===== config.mk =====
export PLATFORM = asap7
export DESIGN_NAME = hazard3_uop_issue_ctrl
export DESIGN_NICKNAME = d
export VERILOG_FILES = /design/src/rtl/hazard3_uop_issue_ctrl.sv
export SDC_FILE = /design/constraint.sdc
export NUM_CORES = 1
export LEC_CHECK = 0
export BUFFER_PORTS_ARGS = -buffer_cell BUFx2_ASAP7_75t_R
export CAP_MARGIN = 20
export CORE_ASPECT_RATIO = 1.1
export CORE_UTILIZATION = 45
export CORNER = BC
export CTS_CLUSTER_DIAMETER = 8
export DETAILED_ROUTE_END_ITERATION = 10
export PLACE_DENSITY_LB_ADDON = 0.2
export SETUP_SLACK_MARGIN = 2.0
export SKIP_LAST_GASP = 1
export SYNTH_ARGS = -nofsm -noshare
export SYNTH_HDL_FRONTEND = slang
export SYNTH_SLANG_ARGS = --single-unit

===== constraint.sdc =====
# times in ps, capacitances in fF
create_clock -name clk -period 520 [get_ports clk]
set_input_delay 52 -clock clk [delete_from_list [all_inputs] [get_ports clk]]
set_output_delay 52 -clock clk [all_outputs]
set_load 5 [all_outputs]

===== src/rtl/hazard3_uop_issue_ctrl.sv =====
// hazard3_uop_issue_ctrl
//
// Issue controller sitting between the fetch/instruction buffer and the
// instruction decompressor. It holds one instruction, presents it to the
// decompressor for as many cycles as its uop sequence needs, sequences the
// decompressor's uop step counter through stall/clear, decides when an
// interrupt may cut into a Zcmp uop sequence and drops state on flush.
//
// Ports:
//   clk, rst_n            clock, synchronous active-low reset
//   fd_valid/fd_instr     instruction offered by fetch
//   fd_ready              offered instruction accepted this cycle
//   dc_instr_in           held instruction, to the decompressor
//   dc_is_uop             decompressor output is a uop
//   dc_is_final_uop       current uop is the last of its sequence
//   dc_uop_atomic         current uop must not be interrupted
//   dc_uop_stall          hold the decompressor uop counter
//   dc_uop_clear          reset the decompressor uop counter to 0
//   x_stall               downstream cannot accept an issue
//   x_flush               pipeline redirect, discard held instruction
//   irq_req               interrupt pending (level)
//   irq_take              interrupt taken this cycle (pulse)
//   d_valid               uop/instruction issued downstream this cycle
//   d_retire              held instruction completes this cycle
//   uop_cnt               uops issued for the held instruction (registered)
//   err_overlong          sticky: a sequence reached MAX_UOPS uops
module hazard3_uop_issue_ctrl #(
  parameter int unsigned MAX_UOPS = 16
) (
  input  logic        clk,
  input  logic        rst_n,
  input  logic        fd_valid,
  input  logic [31:0] fd_instr,
  output logic        fd_ready,
  output logic [31:0] dc_instr_in,
  input  logic        dc_is_uop,
  input  logic        dc_is_final_uop,
  input  logic        dc_uop_atomic,
  output logic        dc_uop_stall,
  output logic        dc_uop_clear,
  input  logic        x_stall,
  input  logic        x_flush,
  input  logic        irq_req,
  output logic        irq_take,
  output logic        d_valid,
  output logic        d_retire,
  output logic [4:0]  uop_cnt,
  output logic        err_overlong
);

  localparam logic [4:0] MAX_CNT = 5'(MAX_UOPS);

  typedef enum logic [1:0] {
    ST_EMPTY = 2'd0,
    ST_HELD  = 2'd1,
    ST_SEQ   = 2'd2
  } state_t;

  state_t      state_r,    state_nxt_s;
  logic [31:0] ir_r,       ir_nxt_s;
  logic        ir_valid_r, ir_valid_nxt_s;
  logic [4:0]  uop_cnt_r,  uop_cnt_nxt_s;
  logic        err_r,      err_nxt_s;

  logic vld_s;
  logic seq_atomic_s;
  logic can_irq_s;
  logic issue_s;
  logic retire_s;
  logic take_s;
  logic clear_s;
  logic accept_s;

  // The held instruction is qualified with rst_n so that nothing issues,
  // retires or takes an interrupt while reset is asserted at the edge.
  assign vld_s        = ir_valid_r & rst_n;
  // Only an atomic uop inside a running sequence blocks interrupts; the
  // first uop (still HELD) can always be interrupted.
  assign seq_atomic_s = (state_r == ST_SEQ) & dc_uop_atomic;
  assign can_irq_s    = vld_s & ~x_stall & irq_req & ~seq_atomic_s;
  assign issue_s      = vld_s & ~x_stall & ~x_flush & ~can_irq_s;
  assign retire_s     = issue_s & (~dc_is_uop | dc_is_final_uop);
  assign take_s       = can_irq_s & ~x_flush;
  assign clear_s      = x_flush | take_s | ~rst_n;
  assign accept_s     = rst_n & ~x_flush & (~ir_valid_r | retire_s);

  assign dc_instr_in  = ir_r;
  assign d_valid      = issue_s;
  assign d_retire     = retire_s;
  assign irq_take     = take_s;
  assign dc_uop_clear = clear_s;
  assign dc_uop_stall = ~issue_s & ~clear_s;
  assign fd_ready     = accept_s;
  assign uop_cnt      = uop_cnt_r;
  assign err_overlong = err_r;

  // Next-state: flush beats interrupt beats issue; loads happen on accept.
  always_comb begin
    state_nxt_s    = state_r;
    ir_nxt_s       = ir_r;
    ir_valid_nxt_s = ir_valid_r;
    uop_cnt_nxt_s  = uop_cnt_r;
    err_nxt_s      = err_r;
    if (x_flush) begin
      state_nxt_s    = ST_EMPTY;
      ir_valid_nxt_s = 1'b0;
      uop_cnt_nxt_s  = 5'd0;
    end else if (take_s) begin
      // ir is kept so the instruction restarts from uop 0 after the handler
      state_nxt_s   = ST_HELD;
      uop_cnt_nxt_s = 5'd0;
    end else if (retire_s) begin
      if (fd_valid) begin
        state_nxt_s    = ST_HELD;
        ir_nxt_s       = fd_instr;
        ir_valid_nxt_s = 1'b1;
        uop_cnt_nxt_s  = 5'd0;
      end else begin
        state_nxt_s    = ST_EMPTY;
        ir_valid_nxt_s = 1'b0;
      end
    end else if (issue_s) begin
      // A non-retiring issue is always a non-final uop
      state_nxt_s = ST_SEQ;
      if (uop_cnt_r < MAX_CNT) begin
        uop_cnt_nxt_s = uop_cnt_r + 5'd1;
      end else begin
        uop_cnt_nxt_s = uop_cnt_r;
      end
      if ((uop_cnt_r + 5'd1) == MAX_CNT) begin
        err_nxt_s = 1'b1;
      end else begin
        err_nxt_s = err_r;
      end
    end else if (fd_valid & accept_s) begin
      state_nxt_s    = ST_HELD;
      ir_nxt_s       = fd_instr;
      ir_valid_nxt_s = 1'b1;
      uop_cnt_nxt_s  = 5'd0;
    end else begin
      state_nxt_s = state_r;
    end
  end

  // State register with synchronous active-low reset.
  always_ff @(posedge clk) begin
    if (!rst_n) begin
      state_r    <= ST_EMPTY;
      ir_r       <= 32'd0;
      ir_valid_r <= 1'b0;
      uop_cnt_r  <= 5'd0;
      err_r      <= 1'b0;
    end else begin
      state_r    <= state_nxt_s;
      ir_r       <= ir_nxt_s;
      ir_valid_r <= ir_valid_nxt_s;
      uop_cnt_r  <= uop_cnt_nxt_s;
      err_r      <= err_nxt_s;
    end
  end

endmodule


# Word level (Yosys, flattened, before mapping)
# Cells that the tools add are included.
# classes
add_sub_neg,1
n_eq_ne,5
n_lt_le_gt_ge,1
bitwise_logic,28
n_reduce_logical,9
mux,18
# ops
op,n
32-bit 2-to-1 mux,4
5-bit 2-to-1 mux,5
1-bit bitwise AND,13
1-bit NOT,11
5-bit AND reduction,2
1-bit 2-to-1 mux,6
2-bit 2-to-1 mux,3
3-bit AND reduction,2
"5-bit by 1-bit adder with 5-bit output, second input constant",1
"5-bit == test, second input constant",1
"5-bit < comparator, second input constant",1
1-bit bitwise OR,4
4-bit nonzero test,1
"3-bit by 1-bit != test with 1-bit output, second input constant",1
3-bit nonzero test,1
3-bit OR reduction,1
"2-bit == test, second input constant",1
"2-bit by 1-bit != test with 1-bit output, second input constant",1
"2-bit != test, second input constant",1
2-bit nonzero test,1
2-bit OR reduction,1
# totals
out_inout_bits,44
regBits,41
wordCells,68

# Longest topological paths before layout
# Gate-level depths: netlist of run 1.
# depth
ltp_word,14
depth_mapped,7
ltp_nobuf,5

# Worst setup path before layout of run 1
# Ideal clock, no wire load.
# synth_path
kind,in2out
from,input rst_n
to,output fd_ready
path_slack_ps,299.7
arrival_ps,168.3
path_stages,6
path_buffers,3
path_cell_list,BUFx6f AND3x1 BUFx6f AO31x2 BUFx3 AND2x2
# synth_between
elab_chain_cells,9
word_cells_on_any_way,11
# synth_rtl
element,line_no,rtl
start: declaration,31,"input logic rst_n,"
1-bit bitwise AND,76,assign vld_s = ir_valid_r & rst_n;
1-bit bitwise AND,"80, 81",
1-bit bitwise AND (2 in a row),80,assign can_irq_s = vld_s & ~x_stall & irq_req & ~seq_atomic_s;
1-bit NOT,81,assign issue_s = vld_s & ~x_stall & ~x_flush & ~can_irq_s;
1-bit bitwise AND,81,
1-bit bitwise AND,82,assign retire_s = issue_s & (~dc_is_uop | dc_is_final_uop);
1-bit bitwise OR,85,assign accept_s = rst_n & ~x_flush & (~ir_valid_r | retire_s);
1-bit bitwise AND *,85,
end: declaration,34,"output logic fd_ready,"
# Every way passes the cells marked *; elsewhere a longest branch is shown, timed or not.

# Worst setup path after layout of run 1
# Same ends and word-level chain as after synthesis.

==> impl_metrics.py, run 1 <==
metrics = {
    "floorplan": {
        "die_area_um2": 95.8,
        "io_pins": 85,
        "core_area_um2": 57.9,
        "initial_core_util_pct": 47.1,
        "die_w_um": 9.43,
        "die_height_um": 10.2,
        "fp-row-count": 29,
    },
    "timing": {
        "drv_slew": 0,
        "period_share_pct": 59.1,
        "finalCriticalPeriod_ps": 307,
        "hold_viol": 0,
        "slew_headroom_pct": 41.4,
        "tightest_slew_ps": 187,
        "fmax_mhz": 3250,
        "rsz0062_at_grt": "no",
        "setup_viol": 0,
        "tns_ps": 0,
        "fin_worst_skew_ps": 3.20,
        "holdWs_ps": 28.1,
    },
    "logic_synthesis": {
        "synth_cell_type_count": 24,
        "async_flop_share_pct": 0,
        "yosys_register_bits": 41,
        "yosys.area.top_type": "DFFHQNx1",
        "netlist_area_um2": 27.3,
        "yosys_warnings": 1,
        "synthFlopType": "DFFHQNx1",
        "synth.avg_cell_area_um2": 0.125,
        "synth_top_area_share_pct": 43.8,
        "syn_inst": 218,
        "syn-num-nets": 259,
        "netlist_top_cells_area": "DFFHQNx1, OA211x2, AO21x1",
        "seq_area_frac_synth_pct": 43.8,
        "yosysMostFrequentCell": "INVx1",
        "ys_top_cells_by_count": "INVx1, DFFHQNx1, OA211x2, AO21x1, OA21x2",
    },
    "layout": {
        "antenna_cells": 0,
        "nets": 335,
        "syn_to_final_growth_pct": 27.9,
        "drive_gt1_share_pct": 50.5,
        "finish.instance_area_um2": 34.9,
    },
    "setup_path": {
        "r2r_cells": 5,
        "worst_ep_arrival_time_ps": 255,
        "r2r-start": "ir_valid_r",
        "criticalPathCategory": "input pin to output port",
        "rrSetupSlack_ps": 259,
        "critPathCaptureType": "output port",
        "rr_endpoint": "dc_instr_in[25]",
        "start_kind": "input pin",
        "cp_max_fo": 37,
        "crit_path_end": "fd_ready",
        "required_ps": 468,
        "critPathLaunch": "rst_n",
    },
    "clock_network": {
        "cts-hold-fix-buffers": 0,
        "cts_tree": "done",
        "cts_resized": 0,
        "cts.sinks": 41,
        "post-cts-setup-buffers": 0,
        "numCtsBuffers": 5,
        "htree_num_levels": 2,
        "cts_root_buffer": "BUFx2",
        "clk_latency_ps": 39,
        "cts_buffer_depth": 2,
        "cts.clk_slew.worst_paths_ps": 29,
    },
    "placement": {
        "gp_congestion": 0.509,
        "io_buffers": 84,
        "placed_area_um2": 33.7,
        "dpl.hpwl_um": 414,
    },
    "power": {
        "power_density_mw_per_mm2": 8010,
        "clkPwrFrac_pct": 37.7,
        "vdd_drop_max_mv": 2.14,
        "p_seq_share_pct": 45.2,
        "power_leakage_uw": 0.0222,
        "totalPowerFinal_uw": 280,
        "p_sw_uw": 67.6,
        "p_sw_share_pct": 24.2,
        "cell_internal_pwr_uw": 212,
        "combPwrFrac_pct": 17.1,
    },
    "grt": {
        "grt_util_all_layers_pct": 7.19,
        "grt_max_degree": 38,
        "gr-total-overflow": 0,
        "grt_pass1_wl_um": 893,
        "grt_pass1_vias": 2071,
    },
    "status": {
        "status": "finished clean",
    },
    "run": {
        "drv_cap": 0,
    },
    "drt": {
        "final_antenna_net_count": 0,
        "post_drt_wl_per_cell_um": 1.59,
        "dr.pass1.iters": 3,
        "routed_via_density": 6.16,
        "vias": 2176,
        "drt-initial-drc-count": 54,
        "drc": 0,
        "wl_um": 561,
    },
    "min_path": {
        "hold_path_class": "input pin to flop",
    },
}
==> power by group through the flow <==
stage / Combinational [uW] / Clock [uW] / Sequential [uW]
after global placement: 47.8 / 0 / 131
after detailed placement: 47.9 / 0 / 131
after floorplan: 35.2 / 0 / 131
final: 47.9 / 105 / 126
after global routing: 49.8 / 110 / 127
after CTS: 48.1 / 106 / 126
==> sequential cells by signal, indices dropped and copies added (netlist names) <==
signal and cells:
dc_instr_in 32, state_r 2, uop_cnt 5, ir_valid_r 1, err_overlong 1
==> per-stage QoR <==
stage / util, % / setup WS (ps) / std cells
5_1_grt: 60.3 / 207 / 353
3_3_place_gp: 58.1 / 204 / 345
6_report: 60.3 / 213 / 353
4_1_cts: 60.3 / 216 / 353
2_1_floorplan: - / 300 / 218
3_5_place_dp: 58.1 / 202 / 345
==> per-layer routing <==
metal / routed length, um / global-route usage [%] / vias up
M7: 0 / 0 / -
M6: 0 / 0 / 0
M5: 30 / 2.88 / 0
M4: 78 / 4.13 / 40
M3: 240 / 12.7 / 162
M2: 211 / 15.7 / 1093
M1: - / - / 881
==> placed cells by master, fill, tap and decap left out, types with 4 or more instances in the layout <==
cell type	n
AO21x1	34
AND3x1	9
OA211x2	36
OA21x2	10
AND2x2	5
NAND2x1	4
INVx1	49
DFFHQNx1	41
BUFx2	89
==> cell families (layout without fill, tap and decap cells) <==
logic type	Yosys count	after routing	share of synthesized area, %
DFF	41	41	43.8
AOI/OAI and AO/OA	85	85	33.1
and+or+nand+nor	27	27	9.29
xor gates and xnor gates	1	1	0.588
buffers and inverters	64	141	13.2
==> how the worst min path moves through the flow <==
stage	slack [ps]	cells past startpoint	end	from
6_report	28	2	ir_valid_r	fd_valid
5_1_grt	26	2	ir_valid_r	fd_valid
3_3_place_gp	46	2	err_overlong	err_overlong
4_1_cts	27	2	ir_valid_r	fd_valid
2_1_floorplan	51	2	uop_cnt[1]	uop_cnt[1]
3_5_place_dp	47	2	err_overlong	err_overlong
==> worst max-delay path, cell delays in order <==
cell and delay, ps:
BUFx2 32, AND3x1 47, AO31x2 58, AND2x2 27
BUFx2 19
==> final cells by class <==
type                    count  area, um^2
inverters                  49        2.14
repair buffers             84        6.12
flip-flops and latches     41        12.0
well taps                  58        1.69
clock buffers               8        1.27
fillers                   342        23.0
multi-input cells         113        11.7
Note: power is estimated with default switching activity, not from simulation.
==> inputs of run 2 (changes only) <==
- ABC_AREA: default -> 1
- clock period: 520 -> 280 ps (I/O delays scaled with it)
==> run 2 against run 1 <==
Clock power up 6%. Global-route usage shrank 0.51 points. Power grew 60%. Sequential share of layout area shrank 3.9 points. Die area rose by 6.4%. Flip-flop and latch count is the same. Clock-buffer cell count is 1 lower. Via count is 0.55% lower. Combinational power up 100%. Wire length decreased by 5.0%. Synthesized area rose by 8.1%. Largest cell class is now multi-input gates.
==> impl_metrics.py, run 2 <==
metrics = {
    "status": {
        "status": "finished clean",
    },
    "setup_path": {
        "crit_path_max_incr_delay_ps": 44,
        "r2r-start": "state_r[1]",
        "critPathCaptureType": "flop",
        "criticalPathCategory": "flop to flop",
        "start_kind": "flop",
        "required_ps": 310,
        "crit_family": "simple AND/OR/NAND/NOR gates",
        "timing.critical_path.buf_inv": 2,
        "worst_ep_arrival_time_ps": 254,
        "crit_slowest_cell": "DFFHQNx1",
        "critPathLaunch": "state_r[1]",
        "cp_max_fo": 19,
        "cp_cell_sequence": "INVx1 > NAND2x1 > OAI21x1 > NAND3x1 > AOI21x1 > NAND2x2 > BUFx6f > OAI21x1 > AOI21x1",
    },
    "logic_synthesis": {
        "synthFlopType": "DFFHQNx1",
        "synth.avg_cell_area_um2": 0.130,
        "syn_inst": 227,
        "syn-num-nets": 268,
        "yosys_register_bits": 41,
        "yosysMostFrequentCell": "INVx1",
        "netlist_top_cells_area": "DFFHQNx1, AOI21x1, OAI21x1",
        "yosys_warnings": 1,
        "yosys.area.top_type": "DFFHQNx1",
        "netlist_area_um2": 29.5,
        "async_flop_share_pct": 0,
        "ys_top_cells_by_count": "INVx1, DFFHQNx1, AOI21x1, OAI21x1, NOR2x1",
        "synth_top_area_share_pct": 40.5,
        "synth_cell_type_count": 22,
        "seq_area_frac_synth_pct": 40.5,
    },
    "timing": {
        "tns_ps": 0,
        "fin_worst_skew_ps": 3.42,
        "tightest_slew_ps": 105,
        "setup_viol": 0,
        "period_share_pct": 80.0,
        "drv_slew": 0,
        "hold_viol": 0,
        "slew_headroom_pct": 67.0,
        "finalCriticalPeriod_ps": 224,
        "rsz0062_at_grt": "no",
        "fmax_mhz": 4470,
    },
    "placement": {
        "io_buffers": 84,
        "dpl.hpwl_um": 436,
        "gp_congestion": 0.516,
    },
    "clock_network": {
        "cts.sinks": 41,
        "htree_num_levels": 2,
        "cts_tree": "done",
        "cts.clk_slew.worst_paths_ps": 27,
        "cts_buffer_depth": 2,
        "clk_latency_ps": 39,
        "post-cts-setup-buffers": 0,
        "cts-hold-fix-buffers": 20,
        "cts_resized": 0,
        "cts_root_buffer": "BUFx2",
        "numCtsBuffers": 5,
    },
    "drt": {
        "m4_length_um": 44,
        "post_drt_wl_per_cell_um": 1.32,
        "top_layer_used": "M5",
        "drt-initial-drc-count": 24,
        "vias": 2164,
        "dr_wl_m3_um": 236,
        "dr.pass1.iters": 2,
        "routed_via_density": 5.37,
        "drc": 0,
        "final_antenna_net_count": 0,
        "wl_um": 533,
        "m2_length_um": 208,
    },
    "floorplan": {
        "die_w_um": 9.72,
        "core_area_um2": 64.2,
        "die_area_um2": 102,
        "io_pins": 85,
        "fp-row-count": 31,
        "die_height_um": 10.5,
        "initial_core_util_pct": 46.0,
    },
    "min_path": {
        "hp-start": "fd_instr[1]",
        "hold_path_class": "input pin to flop",
    },
    "layout": {
        "final_common_cell": "BUFx2",
        "largest_reg_flops": 32,
        "antenna_cells": 0,
        "ff_latch_area_um2": 12.0,
        "final_cell_mix": "BUFx2, INVx1, DFFHQNx1",
        "nets": 381,
        "syn_to_final_growth_pct": 33.7,
        "drive_gt1_share_pct": 41.3,
        "fillerInstances": 375,
        "multi_input_area_um2": 13.9,
        "fin_util_pct": 61.5,
    },
    "grt": {
        "gr-total-overflow": 0,
        "grt_max_degree": 27,
        "grt_pass1_wl_um": 892,
        "grt_util_all_layers_pct": 6.68,
        "grt_pass1_vias": 2145,
    },
    "power": {
        "power_leakage_uw": 0.0214,
        "vdd_drop_max_mv": 2.40,
        "power_density_mw_per_mm2": 11400,
    },
    "run": {
        "drv_cap": 0,
    },
}
run 2: cell types whose count changed after synthesis, moves of 8 or more:
cell / change
AO21x1: -30
NOR2x1: +11
OA21x2: -8
AOI21x1: +39
OA211x2: -36
OAI21x1: +37
run 2: report_power, final:
| part | switching, uW | internal (uW) | total (uW) |
|---|---|---|---|
| clock | 71.8 | 39.3 | 111 |
| sequential | 7.38 | 232 | 239 |
| combinational | 57.1 | 40.8 | 97.9 |
run 2: final timing paths:
check | to | slack, ps | cells past startpoint
max | dc_instr_in[7] | 56 | 9
max reg2reg | dc_instr_in[7] | 56 | 9
min | dc_instr_in[1] | 2 | 3
min reg2reg | dc_instr_in[30] | 37 | 1
run 2: worst reg2reg max path, stage by stage (launching register included):
cell      delay, ps
DFFHQNx1         44
INVx1            13
NAND2x1          11
OAI21x1          15
NAND3x1          18
AOI21x1          16
NAND2x2          38
BUFx6f           35
OAI21x1          12
AOI21x1          12
run 2: per-layer routing:
layer,vias to the layer above,global-route usage (%)
M7,-,0
M3,110,12.8
M6,0,0
M2,1065,13.5
M1,937,-
M4,52,3.17
M5,0,3.44
run 2: area by class of cell:
| type | count | area share, % |
|---|---|---|
| tap | 62 | 4.58 |
| sequential | 41 | 30.3 |
| clock buffer | 7 | 1.40 |
| inverter | 52 | 5.91 |
| timing repair buffer | 118 | 22.4 |
| clock inverter | 1 | 0.185 |
| multi-input combinational | 122 | 35.2 |
run 2: cells by family (layout without fill, tap and decap cells):
logic type	after synthesis	in the layout	share of synthesized area (%)
compound gates	84	84	32.7
simple gates	35	35	12.5
buf+inv	64	178	12.6
xor+xnor	3	3	1.63
flops	41	41	40.5
run 2: per-stage QoR:
stage / area [um^2] / cells / setup WS, ps / power (uW) / hold WS [ps]
floorplan: 29.5 / 227 / 79.2 / 309 / 30.3
global placement: 36.6 / 365 / 50.4 / 337 / 35.9
detailed placement: 36.6 / 365 / 47.1 / 337 / 36.2
CTS: 38.7 / 393 / 56.9 / 449 / 0.0449
global route: 39.5 / 403 / 45.6 / 462 / 0.258
finish: 39.5 / 403 / 56.1 / 448 / 1.58
==> inputs of run 3 (changes only) <==
- clock period: 280 -> 220 ps (I/O delays scaled with it)
==> run 3 against run 2 <==
Via count increased by 1.1%. First-iteration DRC count decreased by 58%. Critical path depth decreased by 3. Die area unchanged. Sequential share of layout area decreased by 0.18 points. Hold slack improved by 3.7 ps. Power increased by 27%. Flip-flop and latch count unchanged. Non-clock buffer count increased by 3. Clock-buffer cell count unchanged. Register-to-register slack got worse by 39 ps.
==> impl_metrics.py, run 3 (synthesized netlist as in run 2, its figures left out) <==
metrics = {
    "grt": {
        "grt_pass1_wl_um": 919,
        "grt_util_all_layers_pct": 6.82,
        "grt_max_degree": 27,
        "gr-total-overflow": 0,
        "grt_pass1_vias": 2225,
    },
    "timing": {
        "tns_ps": 0,
        "fin_worst_skew_ps": 3.17,
        "holdWs_ps": 5.32,
        "slew_headroom_pct": 70.5,
        "tightest_slew_ps": 94.3,
        "setup_viol": 0,
        "finalCriticalPeriod_ps": 205,
        "setup_ws_ps": 15.0,
        "rsz0062_at_grt": "no",
        "hold_viol": 0,
        "period_share_pct": 93.2,
        "fmax_mhz": 4880,
        "drv_slew": 0,
    },
    "floorplan": {
        "die_area_um2": 102,
        "initial_core_util_pct": 46.0,
        "fp-row-count": 31,
        "core_area_um2": 64.2,
        "io_pins": 85,
        "die_w_um": 9.72,
        "die_height_um": 10.5,
    },
    "layout": {
        "final_common_cell": "BUFx2",
        "syn_to_final_growth_pct": 34.5,
        "drive_gt1_share_pct": 41.9,
        "nets": 384,
        "largest_reg_flops": 32,
        "stdcell_count": 406,
        "multi_input_area_um2": 13.9,
        "final_cell_mix": "BUFx2, INVx1, DFFHQNx1",
        "fillerInstances": 354,
        "ff_latch_area_um2": 12.0,
        "antenna_cells": 0,
    },
    "clock_network": {
        "numCtsBuffers": 5,
        "cts_buffer_depth": 2,
        "cts.sinks": 41,
        "cts_resized": 0,
        "clk_latency_ps": 39,
        "cts_tree": "done",
        "cts.clk_slew.worst_paths_ps": 27,
        "cts_root_buffer": "BUFx2",
        "htree_num_levels": 2,
    },
    "run": {
        "drv_cap": 0,
    },
    "power": {
        "p_sw_share_pct": 30.4,
        "totalPowerFinal_uw": 571,
        "vdd_drop_max_mv": 3.19,
        "power_leakage_uw": 0.0215,
        "combPwrFrac_pct": 22.0,
        "clkPwrFrac_pct": 24.7,
        "power_density_mw_per_mm2": 14400,
        "cell_internal_pwr_uw": 397,
        "p_seq_share_pct": 53.3,
        "p_sw_uw": 173,
    },
    "status": {
        "status": "finished clean",
    },
    "drt": {
        "wl_um": 532,
        "drt-initial-drc-count": 10,
        "routed_via_density": 5.39,
        "vias": 2187,
        "final_antenna_net_count": 0,
        "post_drt_wl_per_cell_um": 1.31,
        "dr.pass1.iters": 3,
        "drc": 0,
    },
    "placement": {
        "dp_cells": 366,
        "dpl.hpwl_um": 427,
        "gp_congestion": 0.497,
        "io_buffers": 84,
        "place_ws_ps": 22.6,
    },
    "setup_path": {
        "worst_ep_arrival_time_ps": 183,
        "criticalPathCategory": "flop to output port",
        "cp_max_fo": 5,
        "critPathCaptureType": "output port",
        "start_kind": "flop",
        "required_ps": 198,
    },
    "min_path": {
        "hold_path_class": "input pin to flop",
    },
}
run 3: cell types whose count changed in the layout (fill, tap and decap cells not counted), sizes merged:
cell,change
BUF,+3
run 3: area by class of cell:
type	count	share of cell area (%)
multi-input cells	122	35.0
well taps	62	4.56
clock inverters	1	0.184
flip-flops and latches	41	30.1
inverters	52	5.88
repair buffers	121	22.9
clock buffers	7	1.40
run 3: worst max-delay path, cell delays in order, from the launching register on:
cell and delay [ps]:
DFFHQNx1 44, INVx1 13, NAND2x1 11, OAI21x1 14
NAND2x1 21, INVx2 15, BUFx2 23
run 3: worst paths after layout:
check               endpoint  cells past startpoint       startpoint  slack, ps
max                  d_valid                      6       state_r[1]         15
min          dc_instr_in[19]                      4     fd_instr[19]          5
max reg2reg  dc_instr_in[14]                      9       state_r[1]         17
min reg2reg  dc_instr_in[19]                      1  dc_instr_in[19]         36
run 3: repair_timing:
action | in CTS | in global routing
endpoints found under the hold margin | 32 | 0
setup buffers | 0 | 0
hold buffers | 32 | 0
run 3: power groups by stage:
stage / logic [uW] / registers, uW / clock network, uW
floorplan: 78.4 / 315 / 0
global placement: 114 / 315 / 0
detailed placement: 114 / 315 / 0
CTS: 127 / 304 / 144
global route: 132 / 305 / 151
finish: 126 / 304 / 141
run 3: per-layer routing:
| layer | share of wire [%] | up-vias | routed length, um | GRT usage [%] |
|---|---|---|---|---|
| M1 | - | 943 | - | - |
| M2 | 38 | 1081 | 204 | 14.0 |
| M3 | 45 | 111 | 241 | 13.1 |
| M4 | 8.8 | 52 | 47 | 2.93 |
| M5 | 7.3 | 0 | 39 | 3.57 |
| M6 | 0 | 0 | 0 | 0 |
| M7 | 0 | - | 0 | 0 |
run 3: metrics by stage:
stage | instance area (um^2) | util (%)
floorplan | 29.5 | -
global placement | 36.7 | 57.2
detailed placement | 36.7 | 57.2
CTS | 39.7 | 61.8
global route | 39.7 | 61.8
finish | 39.7 | 61.8
